This design was run with a modified .lib file in place of the original IHP SG13G2 PDK's. Gate delays, capacitances and power were changed (see the excerpt below), so these are not the results of the original IHP SG13G2. The PDK's .lef, .gds and wire RC files are unchanged.

`config.mk`:
```
export PLATFORM = ihp-sg13g2
export DESIGN_NAME = display_out
export DESIGN_NICKNAME = d
export VERILOG_FILES = /design/src/rtl/display_out.sv
export SDC_FILE = /design/constraint.sdc
export NUM_CORES = 1
export LEC_CHECK = 0
export ABC_AREA = 1
export BUFFER_PORTS_ARGS = -buffer_cell sg13g2_buf_2
export CORE_MARGIN = 20
export CORE_UTILIZATION = 30
export CTS_CLUSTER_DIAMETER = 30
export DETAILED_ROUTE_END_ITERATION = 8
export LIB_FILES = /design/modified/sg13g2_stdcell_typ_1p20V_25C.lib
export SLEW_MARGIN = 10
export SYNTH_ARGS = -nofsm -noshare
export SYNTH_HDL_FRONTEND = slang
export SYNTH_SLANG_ARGS = --single-unit
```
`constraint.sdc`:
```
create_clock -name clk -period 1.1 [get_ports clk]
set_input_delay 0.055 -clock clk [delete_from_list [all_inputs] [get_ports clk]]
set_output_delay 0.055 -clock clk [all_outputs]
set_load 0.02 [all_outputs]
```
`src/rtl/display_out.sv`:
```
// Serial driver for the 7-segment display chain: decodes four BCD digits,
// appends 32 raw segment bits and shifts the 64-bit frame out MSB-first.
module display_out #(
    parameter int CLK_DIV    = 4,
    parameter int GAP_CYCLES = 8
) (
    input  logic        clk,
    input  logic        reset,
    input  logic        enable,
    input  logic [15:0] bcd_in,
    input  logic [31:0] segment_data,
    output logic        data_out,
    output logic        sending_data
);

    localparam int DIV_W = (CLK_DIV > 1) ? $clog2(CLK_DIV) : 1;
    localparam int GAP_W = (GAP_CYCLES > 1) ? $clog2(GAP_CYCLES) : 1;
    localparam logic [DIV_W-1:0] DIV_MAX = DIV_W'(CLK_DIV - 1);
    localparam logic [GAP_W-1:0] GAP_MAX = GAP_W'((GAP_CYCLES > 0) ? GAP_CYCLES - 1 : 0);

    typedef enum logic [1:0] {
        IDLE  = 2'd0,
        SHIFT = 2'd1,
        GAP   = 2'd2
    } state_t;

    state_t           state_q;
    logic [63:0]      frame_q;
    logic [63:0]      frame_d;
    logic [5:0]       bit_cnt_q;
    logic [DIV_W-1:0] div_q;
    logic [GAP_W-1:0] gap_q;
    logic             data_out_q;
    logic             sending_q;

    // Active-low {dp,g,f,e,d,c,b,a}; non-decimal codes show a dash.
    function automatic logic [7:0] dec7(input logic [3:0] d);
        case (d)
            4'd0:    dec7 = 8'hC0;
            4'd1:    dec7 = 8'hF9;
            4'd2:    dec7 = 8'hA4;
            4'd3:    dec7 = 8'hB0;
            4'd4:    dec7 = 8'h99;
            4'd5:    dec7 = 8'h92;
            4'd6:    dec7 = 8'h82;
            4'd7:    dec7 = 8'hF8;
            4'd8:    dec7 = 8'h80;
            4'd9:    dec7 = 8'h90;
            default: dec7 = 8'hBF;
        endcase
    endfunction

    assign frame_d = {dec7(bcd_in[15:12]), dec7(bcd_in[11:8]),
                      dec7(bcd_in[7:4]),   dec7(bcd_in[3:0]), segment_data};

    always_ff @(posedge clk or posedge reset) begin
        if (reset) begin
            state_q    <= IDLE;
            frame_q    <= '0;
            bit_cnt_q  <= '0;
            div_q      <= '0;
            gap_q      <= '0;
            data_out_q <= 1'b0;
            sending_q  <= 1'b0;
        end else begin
            case (state_q)
                IDLE: begin
                    if (enable) begin
                        // First bit goes out on the same edge that latches the frame.
                        frame_q    <= frame_d;
                        data_out_q <= frame_d[63];
                        sending_q  <= 1'b1;
                        bit_cnt_q  <= 6'd63;
                        div_q      <= '0;
                        state_q    <= SHIFT;
                    end else begin
                        data_out_q <= 1'b0;
                        sending_q  <= 1'b0;
                    end
                end
                SHIFT: begin
                    if (div_q == DIV_MAX) begin
                        div_q <= '0;
                        if (bit_cnt_q == 6'd0) begin
                            data_out_q <= 1'b0;
                            sending_q  <= 1'b0;
                            gap_q      <= '0;
                            state_q    <= (GAP_CYCLES > 0) ? GAP : IDLE;
                        end else begin
                            bit_cnt_q  <= bit_cnt_q - 6'd1;
                            data_out_q <= frame_q[bit_cnt_q - 6'd1];
                        end
                    end else begin
                        div_q <= div_q + DIV_W'(1);
                    end
                end
                GAP: begin
                    if (gap_q == GAP_MAX) begin
                        state_q <= IDLE;
                    end else begin
                        gap_q <= gap_q + GAP_W'(1);
                    end
                end
                default: state_q <= IDLE;
            endcase
        end
    end

    assign data_out     = data_out_q;
    assign sending_data = sending_q;

endmodule

```
`ihp-sg13g2_excerpts/config.mk`:
```
# Excerpt of ihp-sg13g2/config.mk
# A value set with ?= is a default, which the design's own settings replace.
export DONT_USE_CELLS += \
sg13g2_lgcp_1 \
sg13g2_sighold \
sg13g2_slgcp_1 \
sg13g2_dfrbp_2
export IO_PLACER_V ?= Metal2
export IO_PLACER_H ?= Metal3
export CORE_MARGIN ?= 17.5
export PLACE_DENSITY ?= 0.65
export MIN_ROUTING_LAYER    ?= Metal2
export MAX_ROUTING_LAYER    ?= Metal5
```
`ihp-sg13g2_excerpts/tech.lef`:
```
# Excerpt of ihp-sg13g2/lef/sg13g2_tech.lef
LAYER Metal2
  TYPE ROUTING ;
  DIRECTION VERTICAL ;
  PITCH 0.48 ;
  WIDTH 0.20 ;
END Metal2
LAYER Metal3
  TYPE ROUTING ;
  DIRECTION HORIZONTAL ;
  PITCH 0.42 ;
  WIDTH 0.20 ;
END Metal3
LAYER Metal4
  TYPE ROUTING ;
  DIRECTION VERTICAL ;
  PITCH 0.48 ;
  WIDTH 0.20 ;
END Metal4
LAYER Metal5
  TYPE ROUTING ;
  DIRECTION HORIZONTAL ;
  PITCH 0.42 ;
  WIDTH 0.20 ;
END Metal5
# Excerpt of ihp-sg13g2/lef/sg13g2_stdcell.lef
SITE CoreSite
  CLASS CORE ;
  SIZE 0.48 BY 3.78 ;
END CoreSite
```
`ihp-sg13g2_excerpts/setRC.tcl`:
```
# Excerpt of ihp-sg13g2/setRC.tcl
# Resistance in kohm and capacitance in pF, per um of wire. Final timing uses extracted values instead.
set_layer_rc -layer Metal2 -resistance 2.53519E-03 -capacitance 1.69121E-04
set_layer_rc -layer Metal3 -resistance 1.54329E-03 -capacitance 1.82832E-04
set_layer_rc -layer Metal4 -resistance 6.31424E-04 -capacitance 1.66454E-04
set_layer_rc -layer Metal5 -resistance 6.84051E-04 -capacitance 8.57431E-05
set_wire_rc -signal -resistance 2.07259E-03 -capacitance 1.73072E-04
set_wire_rc -clock -resistance 2.48603E-03 -capacitance 1.44812E-04
```
`ihp-sg13g2_excerpts/modified/cells.lib`:
```
/* Modified .lib (not the original IHP SG13G2 values) */
/* An excerpt, not the whole library; the values are the modified ones that the flow read. It holds,
   for a selection of cell families, the type with the most total area after synthesis of the first
   run. It also covers part of the worst setup path after synthesis of the first run. Delay tables
   are given for some arcs of that path, cut to the rows and columns near its slews and loads. The
   other tables are samples, cut to their first index points. Everything else is left out. */
/* /design/modified/sg13g2_stdcell_typ_1p20V_25C.lib (modified) */
library (sg13g2_stdcell_typ_1p20V_25C) {
  delay_model : table_lookup;
  capacitive_load_unit (1,pf);
  leakage_power_unit : "1pW";
  time_unit : "1ns";
  voltage_unit : "1V";
  nom_voltage : 1.2;
  power_lut_template (POWER_7x7ds1) {
    variable_1 : input_transition_time;
    variable_2 : total_output_net_capacitance;
  }
  lu_table_template (TIMING_DELAY_7x7ds1) {
    variable_1 : input_net_transition;
    variable_2 : total_output_net_capacitance;
  }
  power_lut_template (passive_POWER_7x1ds1) {
    variable_1 : input_transition_time;
  }
  cell (sg13g2_a21oi_1) {
    area : 9.072;
    cell_leakage_power : 155.689;
    pin (Y) {
      direction : "output";
      function : "!((A1*A2)+B1)";
    }
    pin (A1) {
      direction : "input";
      capacitance : 0.00367698;
    }
    pin (A2) {
      direction : "input";
      capacitance : 0.00372038;
    }
    pin (B1) {
      direction : "input";
      capacitance : 0.00351151;
    }
  }
  cell (sg13g2_a21oi_2) {
    area : 14.5152;
    pin (Y) {
      direction : "output";
      function : "!((A1*A2)+B1)";
      timing () {
        related_pin : "A1";
        timing_sense : negative_unate;
        timing_type : combinational;
        cell_fall (TIMING_DELAY_7x7ds1) {
          index_1 ("0.0186, 0.0966");
          index_2 ("0.001, 0.0468, 0.078");
          values ( \
            "0.0234614, 0.0868589, 0.128586", \
            "0.0414205, 0.114179, 0.156206" \
          );
        }
      }
    }
    pin (A1) {
      direction : "input";
      capacitance : 0.00709191;
    }
    pin (A2) {
      direction : "input";
      capacitance : 0.00741794;
    }
    pin (B1) {
      direction : "input";
      capacitance : 0.00688093;
    }
  }
  cell (sg13g2_buf_1) {
    area : 7.2576;
    cell_leakage_power : 162.166;
    pin (X) {
      direction : "output";
      function : "A";
    }
    pin (A) {
      direction : "input";
      capacitance : 0.00203705;
    }
  }
  cell (sg13g2_buf_16) {
    area : 45.36;
    pin (X) {
      direction : "output";
      function : "A";
      timing () {
        related_pin : "A";
        timing_sense : positive_unate;
        timing_type : combinational;
        cell_fall (TIMING_DELAY_7x7ds1) {
          index_1 ("0.0186, 0.0966");
          index_2 ("0.001, 0.3744");
          values ( \
            "0.0612292, 0.125673", \
            "0.0971523, 0.162851" \
          );
        }
      }
    }
    pin (A) {
      direction : "input";
      capacitance : 0.0153449;
    }
  }
  cell (sg13g2_dfrbpq_1) {
    area : 48.9888;
    cell_leakage_power : 775.984;
    pin (Q) {
      direction : "output";
      function : "IQ";
      timing () {
        related_pin : "CLK";
        timing_sense : non_unate;
        timing_type : rising_edge;
        cell_fall (TIMING_DELAY_7x7ds1) {
          index_1 ("0.0186, 0.0966");
          index_2 ("0.001, 0.0234, 0.039");
          values ( \
            "0.0956567, 0.129653, 0.151113", \
            "0.118974, 0.153049, 0.174594" \
          );
        }
      }
    }
    pin (CLK) {
      direction : "input";
      capacitance : 0.0025758;
      internal_power () {
        rise_power (passive_POWER_7x1ds1) {
          index_1 ("0.0186, 0.0966");
          values ( \
            "0.0135876, 0.0131124" \
          );
        }
      }
    }
    pin (D) {
      direction : "input";
      capacitance : 0.00132025;
    }
    pin (RESET_B) {
      direction : "input";
      capacitance : 0.00473059;
    }
    ff (IQ,IQN) {
      clear : "RESET_B'";
      clocked_on : "CLK";
      next_state : "D";
    }
  }
  cell (sg13g2_inv_1) {
    area : 5.4432;
    cell_leakage_power : 105.845;
    pin (Y) {
      direction : "output";
      function : "!(A)";
    }
    pin (A) {
      direction : "input";
      capacitance : 0.00286745;
    }
  }
  cell (sg13g2_inv_4) {
    area : 10.8864;
    pin (Y) {
      direction : "output";
      function : "!(A)";
      timing () {
        related_pin : "A";
        timing_sense : negative_unate;
        timing_type : combinational;
        cell_rise (TIMING_DELAY_7x7ds1) {
          index_1 ("0.0186, 0.0966");
          index_2 ("0.001, 0.0936");
          values ( \
            "0.015039, 0.0759686", \
            "0.0279594, 0.114142" \
          );
        }
      }
    }
    pin (A) {
      direction : "input";
      capacitance : 0.0112211;
    }
  }
  cell (sg13g2_mux2_1) {
    area : 18.144;
    cell_leakage_power : 571.506;
    pin (X) {
      direction : "output";
      function : "(!S*A0)+(S*A1)";
      timing () {
        related_pin : "A0";
        timing_sense : positive_unate;
        timing_type : combinational;
        cell_rise (TIMING_DELAY_7x7ds1) {
          index_1 ("0.0186, 0.0966, 0.174");
          index_2 ("0.001, 0.0234");
          values ( \
            "0.0707639, 0.134018", \
            "0.102573, 0.166126", \
            "0.12422, 0.188572" \
          );
        }
      }
      internal_power () {
        related_pin : "S";
        rise_power (POWER_7x7ds1) {
          index_1 ("0.0186, 0.0966");
          index_2 ("0.001, 0.0234, 0.039");
          values ( \
            "0.00599067, 0.00624186, 0.00626001", \
            "0.00593038, 0.00616884, 0.00620739" \
          );
        }
      }
    }
    pin (A0) {
      direction : "input";
      capacitance : 0.00328105;
    }
    pin (A1) {
      direction : "input";
      capacitance : 0.00340384;
    }
    pin (S) {
      direction : "input";
      capacitance : 0.00595937;
    }
  }
  cell (sg13g2_nand2_1) {
    area : 7.2576;
    cell_leakage_power : 189.302;
    pin (Y) {
      direction : "output";
      function : "!(A*B)";
      internal_power () {
        related_pin : "B";
        rise_power (POWER_7x7ds1) {
          index_1 ("0.0186, 0.0966");
          index_2 ("0.001, 0.0234, 0.039");
          values ( \
            "0.00216751, 0.00233145, 0.00230402", \
            "0.001998, 0.00218019, 0.00218596" \
          );
        }
      }
    }
    pin (A) {
      direction : "input";
      capacitance : 0.0024819;
    }
    pin (B) {
      direction : "input";
      capacitance : 0.00256118;
    }
  }
  cell (sg13g2_nand2_2) {
    area : 10.8864;
    pin (Y) {
      direction : "output";
      function : "!(A*B)";
      timing () {
        related_pin : "A";
        timing_sense : negative_unate;
        timing_type : combinational;
        cell_rise (TIMING_DELAY_7x7ds1) {
          index_1 ("0.0186, 0.0966");
          index_2 ("0.001, 0.0468");
          values ( \
            "0.0139025, 0.0589513", \
            "0.0265009, 0.0879594" \
          );
        }
      }
    }
    pin (A) {
      direction : "input";
      capacitance : 0.00480879;
    }
    pin (B) {
      direction : "input";
      capacitance : 0.00491329;
    }
  }
  cell (sg13g2_nor2_1) {
    area : 7.2576;
    cell_leakage_power : 190.724;
    pin (Y) {
      direction : "output";
      function : "!(A+B)";
    }
    pin (A) {
      direction : "input";
      capacitance : 0.00325353;
    }
    pin (B) {
      direction : "input";
      capacitance : 0.00312339;
    }
  }
  cell (sg13g2_nor2_2) {
    area : 10.8864;
    pin (Y) {
      direction : "output";
      function : "!(A+B)";
      timing () {
        related_pin : "A";
        timing_sense : negative_unate;
        timing_type : combinational;
        cell_rise (TIMING_DELAY_7x7ds1) {
          index_1 ("0.0186, 0.0966");
          index_2 ("0.001, 0.0234, 0.039");
          values ( \
            "0.0326975, 0.0881485, 0.125795", \
            "0.0520643, 0.113625, 0.151932" \
          );
        }
      }
    }
    pin (A) {
      direction : "input";
      capacitance : 0.00620955;
    }
    pin (B) {
      direction : "input";
      capacitance : 0.00599662;
    }
  }
  cell (sg13g2_o21ai_1) {
    area : 9.072;
    cell_leakage_power : 244.415;
    pin (Y) {
      direction : "output";
      function : "!((A1+A2)*B1)";
      timing () {
        related_pin : "A1";
        timing_sense : negative_unate;
        timing_type : combinational;
        cell_rise (TIMING_DELAY_7x7ds1) {
          index_1 ("0.0186, 0.0966, 0.174");
          index_2 ("0.001, 0.0234");
          values ( \
            "0.0688467, 0.230336", \
            "0.0982087, 0.263713", \
            "0.117301, 0.292278" \
          );
        }
      }
    }
    pin (A1) {
      direction : "input";
      capacitance : 0.00438302;
    }
    pin (A2) {
      direction : "input";
      capacitance : 0.00434278;
    }
    pin (B1) {
      direction : "input";
      capacitance : 0.00417252;
    }
  }
  cell (sg13g2_or3_1) {
    area : 12.7008;
    cell_leakage_power : 207.269;
    pin (X) {
      direction : "output";
      function : "(A+B+C)";
      timing () {
        related_pin : "A";
        timing_sense : positive_unate;
        timing_type : combinational;
        cell_rise (TIMING_DELAY_7x7ds1) {
          index_1 ("0.0186, 0.0966, 0.174");
          index_2 ("0.001, 0.0234, 0.039");
          values ( \
            "0.0471262, 0.0965038, 0.128412", \
            "0.0769727, 0.126638, 0.158517", \
            "0.0972645, 0.147727, 0.179579" \
          );
        }
      }
    }
    pin (A) {
      direction : "input";
      capacitance : 0.00262017;
    }
    pin (B) {
      direction : "input";
      capacitance : 0.00255291;
    }
    pin (C) {
      direction : "input";
      capacitance : 0.00242711;
    }
  }
  cell (sg13g2_xnor2_1) {
    area : 14.5152;
    cell_leakage_power : 336.947;
    pin (Y) {
      direction : "output";
      function : "!(A^B)";
      timing () {
        related_pin : "A";
        timing_sense : non_unate;
        timing_type : combinational;
        cell_rise (TIMING_DELAY_7x7ds1) {
          index_1 ("0.0186, 0.0966, 0.174");
          index_2 ("0.001, 0.0234");
          values ( \
            "0.0369893, 0.126762", \
            "0.0557177, 0.148636", \
            "0.0673521, 0.16753" \
          );
        }
      }
    }
    pin (A) {
      direction : "input";
      capacitance : 0.00505961;
    }
    pin (B) {
      direction : "input";
      capacitance : 0.00457948;
    }
  }
}
```
The following results are with the modified .lib, not the original.
* Use of the excerpt's cells after synthesis of the first run
Cells by type:
- dfrbpq_1 | number 76, area of all instances 3723.1 um2
- nand2_1 | number 127, area of all instances 921.7 um2
- mux2_1 | number 27, area of all instances 489.9 um2
- inv_1 | number 70, area of all instances 381.0 um2
- a21oi_1 | number 41, area of all instances 372.0 um2
- o21ai_1 | number 27, area of all instances 244.9 um2
- nor2_1 | number 22, area of all instances 159.7 um2
- buf_1 | number 15, area of all instances 108.9 um2
- buf_16 | number 1, area of all instances 45.4 um2
- xnor2_1 | number 3, area of all instances 43.5 um2
- nand2_2 | number 3, area of all instances 32.7 um2
- a21oi_2 | number 2, area of all instances 29.0 um2
- nor2_2 | number 2, area of all instances 21.8 um2
- or3_1 | number 1, area of all instances 12.7 um2
- inv_4 | number 1, area of all instances 10.9 um2
- other types (14) | number 93, area of all instances 933.8 um2
- total | number 511, area of all instances 7531.0 um2

* Cell delays on the worst setup path before layout of the first run
OpenSTA, ideal clock, no wires.
Launch: path type register -> register, launch clock arrival 0.0000 ns
Arc by arc:
- dfrbpq_1 | timing arc CLK -> Q, edge in and out rise -> fall, input transition 0.0000 ns, fanout 1, output load 0.0151 pF, arc delay 0.1115 ns
- buf_16 | timing arc A -> X, edge in and out fall -> fall, input transition 0.0340 ns, fanout 10, output load 0.0362 pF, arc delay 0.0744 ns
- nor2_2 | timing arc A -> Y, edge in and out fall -> rise, input transition 0.0226 ns, fanout 6, output load 0.0183 pF, arc delay 0.0768 ns
- nand2_2 | timing arc A -> Y, edge in and out rise -> fall, input transition 0.0771 ns, fanout 3, output load 0.0180 pF, arc delay 0.0589 ns
- inv_4 | timing arc A -> Y, edge in and out fall -> rise, input transition 0.0498 ns, fanout 4, output load 0.0102 pF, arc delay 0.0273 ns
- nand3_1 | timing arc A -> Y, edge in and out rise -> fall, input transition 0.0214 ns, fanout 1, output load 0.0032 pF, arc delay 0.0396 ns
- buf_4 | timing arc A -> X, edge in and out fall -> fall, input transition 0.0400 ns, fanout 5, output load 0.0160 pF, arc delay 0.0806 ns
- nor3_2 | timing arc C -> Y, edge in and out fall -> rise, input transition 0.0271 ns, fanout 2, output load 0.0087 pF, arc delay 0.0694 ns
- nand3_1 | timing arc A -> Y, edge in and out rise -> fall, input transition 0.0776 ns, fanout 2, output load 0.0080 pF, arc delay 0.0740 ns
- nand2_2 | timing arc A -> Y, edge in and out fall -> rise, input transition 0.0665 ns, fanout 4, output load 0.0195 pF, arc delay 0.0439 ns
- a21oi_2 | timing arc A1 -> Y, edge in and out rise -> fall, input transition 0.0430 ns, fanout 1, output load 0.0067 pF, arc delay 0.0374 ns
- a21oi_2 | timing arc B1 -> Y, edge in and out fall -> rise, input transition 0.0283 ns, fanout 1, output load 0.0013 pF, arc delay 0.0288 ns
End of the path: arrival time 0.7227 ns, data required time 1.0278 ns, slack 0.3051 ns

The following results are with the modified .lib, not the original.
==> results of run 1 <==
cell usage in the layout (no fill, tap or decap), drive strengths merged:
cell / count
a21o: 4
a21oi: 43
a22oi: 16
buf: 111
dfrbpq: 76
dlygate4sd3: 52
inv: 80
mux2: 27
nand2: 130
nand2b: 10
nand3: 36
nand3b: 2
nand4: 3
nor2: 24
nor2b: 4
nor3: 5
o21ai: 27
or3: 1
xnor2: 3
xor2: 1
what timing repair did:
| action | 4_1_cts | 5_1_grt |
|---|---|---|
| endpoints found under the setup margin | 0 | 0 |
| endpoints found under the hold margin | 57 | 0 |
| hold buffers | 52 | 0 |
layout make-up:
| class | count | area share (%) |
|---|---|---|
| sequential | 76 | 38.4 |
| clock buffer | 17 | 7.72 |
| timing repair buffer | 146 | 17.0 |
| inverter | 76 | 4.43 |
| multi-input combinational | 336 | 32.3 |
| clock inverter | 4 | 0.224 |
worst paths after layout:
check                                    to  cells past startpoint
max in group asynchronous       frame_q[31]                      5
worst min-delay path            frame_q[42]                      4
worst min register to register     gap_q[1]                      2
worst max-delay path            frame_q[35]                      6
min in group asynchronous        state_q[1]                      3
worst max register to register  frame_q[35]                      6
through the flow:
step / cell area, um^2 / hold WS (ns)
after global routing: 9700 / 0.0144
final: 9700 / 0.0193
after floorplan: 7530 / 0.125
after global placement: 8080 / 0.168
after CTS: 9700 / 0.00229
after detailed placement: 8080 / 0.177
state kept, by name (all words and copies together) (netlist names):
signal        flops
gap_q             3
div_q             2
data_out          1
sending_data      1
bit_cnt_q         6
state_q           2
frame_q          61
worst register-to-register path: cells and delay by family (launching register included):
kind	cells	stage delay (ns)
flip-flops	1	0.13
AND/OR/NAND/NOR	2	0.23
buffers and inverters	3	0.45
AO/OA/AOI/OAI	1	0.06
metal layers:
metal | vias to the layer above | wire, um | GRT usage (%)
Metal1 | 1999 | - | -
Metal2 | 1654 | 8260 | 13.2
Metal3 | 51 | 6450 | 8.23
Metal4 | 0 | 200 | 0
Metal5 | - | 0 | 0
cells by family (layout without fill, tap and decap cells):
group / after synthesis / count (layout) / synth area share [%]
xor gates and xnor gates: 4 / 4 / 0.771
muxes: 27 / 27 / 6.50
and+or+nand+nor: 215 / 215 / 22.7
buffers and inverters: 99 / 243 / 8.99
DFF: 76 / 76 / 49.4
AOI/OAI and AO/OA: 90 / 90 / 11.6
where the power goes:
group	internal, uW	switching (uW)
registers	5100	193
clock network	2610	841
logic	914	1160
==> results list, run 1 <==
* Starting utilization of the core area: around 31%
- Setup repair after global routing left no endpoint under its margin.
- nand2_1 is the most common cell in the netlist.
- Once detail routing completed, the nets flagged for antenna violations numbered 0.
- Hold Path Class: input pin to register
* Clk Latency, worst-skew pair: about 0.27 ns
- Footprint of the multi-input gates: 3130 um^2
* Detailed-placement wirelength estimate: between 10,000 and 15,000 um
* Width of the chip: just under 200 um
* Hold violation total from the final report: 0
- For this run, the post-layout net count is 704.
* Tap cell instance count: 0
* Required arrival time at the worst endpoint: 1.29 ns
- Post-CTS repair changed the size of 0 cells.
* Proportion of layout cells with a drive suffix above 1: 14.0%
- The number of antenna violations at the first check in global routing came to 0.
* Placement Setup Slack: 0.149 ns
* Boundary Pins: 53
* Grt ovf: 0
- Critical path startpoint category: register
- In the routed design, unresolved DRC markers number 0.
* Wire length of the first global-routing pass: 23,800 um
* Layout filler cell count: 1,542
- Once routing completed, OpenROAD measured the worst setup slack at ~0.15 ns.
- The design draws 10,800 uW.
- Antenna Diode Count: 0
- The max-fanout violation count was 1.
- For this run, the number of Yosys warnings is 5.
- Maximum buffer depth of the clock tree: 2
* Library cell with the largest summed area after synthesis: dfrbpq_1
- Sequential elements use 49.4% of the synthesized area.
- Worst setup path category: register to register
- DRT iter0 DRCs: 149
- Walking the worst path, the cells encountered are nor2_1 > nand2_1 > buf_1 > buf_1 > buf_1 > a22oi_1.
- Vias post-DR: 3,704
* Count of different cell masters after synthesis: 29
- Buffers inserted during clock tree synthesis total 17.
* Vias in the first global route: 3,868
- Clock transition at the register clock pins on the worst setup and hold paths after CTS: 0.03 ns
- TritonCTS built the clock tree.
- In this run the power density over the cells is 1110 nW/um^2.
- For the pin with the worst max-slew slack, the measured transition is about 0.25 ns.
- Post-CTS setup buffer count: 0
- Standby leakage power: around 2.5 uW
- After synthesis, the most frequently instantiated cells are nand2_1 (127), dfrbpq_1 (76), inv_1 (70).
- The congestion estimate from routability-driven global placement came to about 0.51.
* Non-filler cells, final: between 600 and 700
* Root Driver: buf_8
* CP endpoint kind: register
- The pre-antenna-repair detailed-routing pass consisted of 4 iterations.
* Detailed-route vias per instance: 5.65
* Post-DR wirelength/cell: 22.8 um
- In the synthesized netlist the dominant register cell turns out to be dfrbpq_1.
- Core footprint: 24,500 um^2
- Yosys attributes the largest share of cell area to dfrbpq_1 (49%), nand2_1 (12%), mux2_1 (6.5%).
- Maximum achievable frequency: approximately 1100 MHz
- Of the available clock period, the critical path in the final layout requires 86.3%.
* Full die area: between 30,000 and 40,000 um^2
* Slack of the worst reg-to-reg path: around 0.15 ns
* Outcome: complete, but fails checks
- On the final layout, the worst clock skew is 0.00342 ns.
- Counting every net in the synthesized netlist gives 562.
* Crit path launch: state_q[0]
- Most common cell on crit path: buf_1
- In this run the critical register-to-register path is launched from state_q[0].
- Mean Syn Cell Area: between 10 and 15 um^2
- Synthesis inferred 76 register bits.
- # port buffers: 52
* Violated checks: fanout limit
- After floorplanning, the core was divided into 41 placement rows.
- Count of buffer and inverter cells on the critical path: 3
- In this run the vertical extent of the chip is a little under 200 um.
* Sinks on Clock Net: 76
- The H-tree was split into 4 levels.
* Storage cell area: around 3700 um^2
- The top cell type by area accounts for 49.4% of the synthesized area.
* Slowest stage cell on the critical path: buf_1
* Mapped Cells: 511
* Post-detailed-routing wire length: 14,900 um
- Counting tap cells, the placed design contains a total of 582 instances.
- In this run the most critical hold path is launched from bcd_in[5].
- Measured against its own limit, the worst slew margin works out to 90.1%.
- Number of failing setup endpoints in the final timing report: 0
- Cell area after synthesis: 7530 um^2
- For this run, the share of the core covered by cells in the final layout is between 30% and 40%.
- For this run, the total global-route usage over all layers was measured as ~5.2%.
- Max-cap violations in this run came to 0.
* Count of pins over their slew limit: 0
* Pin count of the biggest net entering global routing: 17
- Of all nets on the critical path, the largest fanout is 8.
- Critical path's largest stage delay: 0.17 ns
* Post-layout minimum cycle time: 0.949 ns
* Gate family responsible for the most delay along the worst path: buffers and inverters
- Layout Area Growth over Synthesis: 28.8%
* Critical Path AT: 1.14 ns
- IR analysis of the VDD net gives a maximum drop of 17,600 uV.
* Setup TNS Final: 0 ns
(Power assumes the default switching activity.)
==> inputs of run 2 (changes only) <==
==> constraint.sdc (replaced) <==
create_clock -name clk -period 1.1 [get_ports clk]
set_input_delay 0.22 -clock clk [delete_from_list [all_inputs] [get_ports clk]]
set_output_delay 0.22 -clock clk [all_outputs]
set_load 0.02 [all_outputs]
The following results are with the modified .lib, not the original.
==> results list, run 2 (same netlist as run 1, synthesis figures left out) <==
- Global routing consumed, over all layers together, between 5 and 6% of the routing resources.
- Post-CTS setup buffer count: 0
- In this run, CTS created clock tree buffers numbering 17.
* Final nets: 653
* Number of max-cap violations: 0
* Layout filler cell count: 1,595
* Hold Crit Start: segment_data[10]
- The congestion estimate from routability-driven global placement came to 0.510.
- Cells with a size suffix above 1 make up 15.9% of the layout.
- Clock transition at the register clock pins on the worst setup and hold paths after CTS: roughly 0.03 ns
- Register containing the most flip-flops in the final layout: frame_q
* Worst setup path category: register to register
* Violated checks: fanout limit
- Width of the chip: between 150 and 200 um
- Critical Path AT: ~1.1 ns
- The final-report hold violation count was 0.
* Initial antenna violation count: 0
- Tracing the worst setup path back leads to its startpoint at bit_cnt_q[0].
* Required arrival time at the worst endpoint: 1.29 ns
- Dividing the detail-routed wire length by the instance count gives 24.0 um.
* Critical path's largest stage delay: 0.16 ns
- Dividing the final minimum period by the clock period gives 85.2%.
* Rel. slew slack: around 90%
- The cell family contributing the most delay on the critical path is simple AND/OR/NAND/NOR gates.
- Actual transition at the worst max-transition pin: 0.211 ns
- Total number of cells along the worst setup path: 9
- Starting utilization of the core area: 30.8%
- Number of failing setup endpoints in the final timing report: 0
- The floorplan step defined a core boundary enclosing 24,500 um^2.
- Maximum buffer depth of the clock tree: 2
- In the final layout, the registers with the most flip-flops are frame_q (61), bit_cnt_q (6), gap_q (3).
* Clock tree from TritonCTS: done
- Across all layers, the routed design uses 3,555 vias.
- DRT iter0 DRCs: 122
* Largest register FFs: 61
* Antenna Diode Count: 0
- Of all nets on the critical path, the largest fanout is 8.
* Boundary Pins: between 50 and 60
- Compared with the post-synthesis result, the final layout area differs by 18.1%.
- Grt ovf: 0
- Clock tree synthesis selected as its root buffer the cell buf_8.
- Summed over all failing endpoints, the final setup total negative slack is 0 ns.
- Counting every sink on the clock net gives 76.
- Die height: 198 um
- Tap cell instance count: 0
- Timing analysis after detailed placement gives a worst setup slack of 0.182 ns.
- In this run the worst hold path is classified as input pin to register.
- Post-detailed-routing wire length: 14,500 um
- The worst register-to-register path has a depth of 9.
- Series of cell instances along the critical path: nor2_2 > nand2_2 > inv_4 > nand3_1 > nor3_2 > nand3_1 > nand2_2 > a21oi_2 > a21oi_2
* Count of pins over their slew limit: 0
- Outcome: complete, but fails checks
- The library cells used most frequently in the layout, excluding fill and tap cells, are nand2_1 (127), dfrbpq_1 (76), inv_1 (73).
- Timing would allow up to 1070 MHz.
- Number of gates given a new drive strength after cts: 0
* Power Dens Cells: ~1200 nW/um^2
- Leaving out fill and tap cells, the most frequent cell in the layout is nand2_1.
- Peak supply drop: 25,900 uV
- Standby leakage power: 2.61 uW
- During placement, the flow inserted port buffers numbering 52.
* Clk Latency, worst-skew pair: 0.27 ns
- The H-tree generated during clock tree synthesis spans 4 levels.
- In this run the remaining antenna-violating nets after routing total 0.
- Skew final: 0.00329 ns
- Summed over all nets, the half-perimeter wirelength after detailed placement is 11,700 um.
- Pin count of the biggest net entering global routing: 17
- The first global-routing pass estimated 23,500 um of wire.
* CP endpoint kind: register
- The via count of the first global-routing pass was 3,683.
* Number of max-fanout violations in the final report: 1
- Number of DRC violations after detailed routing: 0
- The worst setup path is launched from a register.
* Final setup slack of the worst path: ~0.16 ns
* Detailed-route vias per instance: 5.89
- The worst hold path was traced through 3 stages.
* 1st-pass router iterations: 4
- R2R Path Start: bit_cnt_q[0]
- After floorplanning, the core was divided into 41 placement rows.
* Count of buffer and inverter cells on the critical path: 1
- Full die area: 39,400 um^2
* Count of hold buffers inserted by post-cts repair: 0
* Slowest stage cell on the critical path: dfrbpq_1
* Unrepaired setup endpoints after global routing: no
* Post-layout minimum cycle time: between 0.9 and 1 ns
-- run 2: worst reg2reg max path: stages (launching register included) --
cell and delay, ns:
dfrbpq_1 0.16, nor2_2 0.13, nand2_2 0.07, inv_4 0.03, nand3_1 0.12, nor3_2 0.11
nand3_1 0.11, nand2_2 0.06, a21oi_2 0.04, a21oi_2 0.03
-- run 2: where the power goes --
part / total (uW) / internal (uW) / switching [uW]
Sequential: 5290 / 5100 / 194
Combinational: 1970 / 815 / 1160
Clock: 3460 / 2610 / 852
Total: 10700 / 8520 / 2210
-- run 2: layout make-up --
type                       count  area (um^2)  area share [%]
inverter                      76          430            4.84
clock buffer                  17          749            8.43
timing repair buffer          95          836            9.41
multi-input combinational    336         3130            35.2
sequential                    76         3720            41.9
clock inverter                 4         21.8           0.245
-- run 2: path summary, 6_finish.rpt --
path / to / slack (ns)
max in group asynchronous: frame_q[9] / 0.59
setup reg to reg: gap_q[1] / 0.16
hold / removal: frame_q[10] / 0.09
hold reg to reg: gap_q[1] / 0.18
setup / recovery: gap_q[1] / 0.16
min in group asynchronous: state_q[1] / 0.17
-- run 2: routing by layer --
layer | wire, um | global-route usage, %
Metal5 | 16 | 0
Metal4 | 215 | 0
Metal3 | 6350 | 8.15
Metal2 | 7940 | 13.0
-- run 2: metrics by stage --
stage	cell area (um^2)	total power (uW)	std cells	hold slack [ns]	util [%]
floorplan	7530	6820	511	0.164	-
global placement	8110	7230	582	0.168	33.2
detailed placement	8120	7280	583	0.174	33.2
CTS	8890	10800	604	0.0789	36.3
global route	8890	11200	604	0.0807	36.3
finish	8890	10700	604	0.0898	36.3
==> inputs of run 3 (changes only) <==
- CORE_UTILIZATION: 30 -> 40
The following results are with the modified .lib, not the original.
==> results list, run 3 (same netlist as run 1, synthesis figures left out) <==
- Critical path's largest stage delay: 0.16 ns
* Maximum achievable frequency: between 1000 and 1500 MHz
- 1st-pass router iterations: 4
- The total overflow left after global routing is 0.
- DRT iter0 DRCs: 110
- In the routed design, unresolved DRC markers number 0.
* TritonCTS Buffers: 17
- The finished layout holds between 600 and 700 standard cells, fillers aside.
* Die height: 177 um
* Standby leakage power: 1.59 uW
- In the finished design, the share of the clock period the worst path needs comes to 82.1%.
- Once placement completed, the tool counted placed cells totaling a little under 600.
- Outcome: complete, but fails checks
- Width of the chip: 177 um
- The top cell types in the final layout, fill and taps aside, are nand2_1 (127), dfrbpq_1 (76), inv_1 (73).
- Hold Path Class: input pin to register
- Series of cell instances along the critical path: buf_2 > inv_2 > buf_1 > nand2_1 > nand2_1 > inv_1 > nand2_1 > nand2_1 > nand2_1 > nand3_1 > nand3_1 > nand3_1 > nand3_1 > nand2_1 > inv_1
* Hold violation total from the final report: 0
- Most common cell on crit path: nand2_1
* Number of failing setup endpoints in the final timing report: 0
* Metal2 WL: 7450 um
- After detailed routing, the average wire length per cell comes to 22.4 um.
- More flip-flops sit in one register than any other, and that register is frame_q.
* Wire length of the first global-routing pass: roughly 22,000 um
- In this run the tightest slew margin relative to its limit is 91.8%.
- Root Driver: buf_4
- The worst-case IR drop observed on VDD is between 20,000 and 30,000 uV.
* Crit-path max FO: 8
- For this run, the total global-route usage over all layers was measured as 6.06%.
- Counting instances, the worst hold path has a depth of 3.
* Unrepaired setup endpoints after global routing: no
- Post-detailed-routing wire length: 13,600 um
* Starting utilization of the core area: 41.6%
- Initial antenna violation count: 0
- In the detailed route, the total length drawn on Metal3 is 5950 um.
- Maximum buffer depth of the clock tree: 2
- The critical path in this run is classified as register to register.
- The largest registers in the layout are frame_q (61), bit_cnt_q (6), gap_q (3).
* Hold Crit Start: segment_data[15]
* Count of pins over their slew limit: 0
- # port buffers: between 50 and 60
- Between clock sinks in the finished design, the worst skew comes to 0.00202 ns.
- Clk Latency, worst-skew pair: approximately 0.31 ns
- In this run the count of I/O pins placed on the die edge is 53.
- Number of rows in the core area: 35
* Sinks on Clock Net: 76
- In this run the number of H-tree levels came out at 4.
* Post-layout minimum cycle time: 0.904 ns
- TritonCTS built the clock tree.
- Detailed placement finished with a half-perimeter wire length of ~11,000 um.
- Metal4 routed wirelength: 153 um
* Actual transition at the worst max-transition pin: 0.205 ns
* Layout filler cell count: 1,102
* Vias in the first global route: 3,586
* Vias post-DR: 3,474
* Routability congestion estimate: between 0.5 and 0.6
- Number of max-fanout violations in the final report: 1
- STA classifies the critical path endpoint as a register.
- STA classifies the critical path startpoint as a register.
- Critical Path AT: 1.14 ns
- Violated checks: fanout limit
- The floorplan step defined a die boundary enclosing 31,400 um^2.
- Number of max-cap violations: 0
- The register with the most flip-flops in the layout has 61 of them.
- Crit path launch: bit_cnt_q[0]
* Detailed-route vias per instance: approximately 5.8
- Antenna Diode Count: 0
- Final nets: 653
* Clock transition at the register clock pins on the worst setup and hold paths after CTS: 0.03 ns
- The worst register-to-register path has a depth of 15.
- Setup TNS Final: 0 ns
* Tap cell instance count: 0
- Buffers added to address setup during post-CTS repair amount to 0.
- Proportion of layout cells with a drive suffix above 1: 16.1%
- Count of hold buffers inserted by post-cts repair: 0
* R2R Path Start: bit_cnt_q[0]
- Number of gates given a new drive strength after cts: 0
* Layout Area Growth over Synthesis: 13.5%
- Number of nets with antenna violations after routing: 0
- For the worst setup path, the data required time is approximately 1.3 ns.
- Pin count of the biggest net entering global routing: 17
- Power Dens Cells: 1080 nW/um^2
- The floorplan step defined a core boundary enclosing 18,100 um^2.
- Most common cell after layout, fill and taps aside: nand2_1
- Slowest stage cell on the critical path: buf_1
==> run 3: cell types whose count changed in the layout (fill, tap and decap cells not counted) <==
cell	delta
buf_16	-16
buf_8	+16
buf_2	+1
buf_1	-1
==> run 3: critical path: cells and delay by family, from the launching register on <==
family,cells,cell delay [ns]
buffers and inverters,5,0.36
and+or+nand+nor,10,0.34
DFF,1,0.13
==> run 3: power breakdown <==
part           total (uW)  internal, uW  switching (uW)
Clock                2000          1320             682
Sequential           5260          5090             167
Combinational        1950           803            1150
Total                9210          7210            2000
==> run 3: final timing paths <==
kind                                    end  slack (ns)
worst max-delay path               data_out        0.20
worst min-delay path            frame_q[15]        0.05
worst max register to register     data_out        0.20
worst min register to register     gap_q[1]        0.18
max in group asynchronous        frame_q[8]        0.64
min in group asynchronous       frame_q[44]        0.17
==> run 3: per-layer routing <==
metal   vias up  GRT usage (%)  part of all wire [%]
Metal5        -              0                 0.030
Metal4        2         0.0145                   1.1
Metal3       39           9.62                    44
Metal2     1537           15.3                    55
Metal1     1896              -                     -
==> run 3: layout make-up <==
type | instances | area, um^2 | share of cell area (%)
inverter | 76 | 430 | 5.03
sequential | 76 | 3720 | 43.6
timing repair buffer | 95 | 847 | 9.92
multi-input combinational | 336 | 3130 | 36.6
clock buffer | 17 | 392 | 4.59
clock inverter | 4 | 21.8 | 0.255
==> run 3: through the flow <==
| step | util, % | total power (uW) | setup slack [ns] | hold WS (ns) | cell area [um^2] |
|---|---|---|---|---|---|
| 2_1_floorplan | - | 6820 | 0.237 | 0.164 | 7530 |
| 3_3_place_gp | 44.9 | 7230 | 0.196 | 0.169 | 8130 |
| 3_5_place_dp | 44.9 | 7250 | 0.169 | 0.174 | 8130 |
| 4_1_cts | 47.2 | 9270 | 0.187 | 0.0370 | 8550 |
| 5_1_grt | 47.2 | 9640 | 0.0893 | 0.0335 | 8550 |
| 6_report | 47.2 | 9210 | 0.196 | 0.0517 | 8550 |
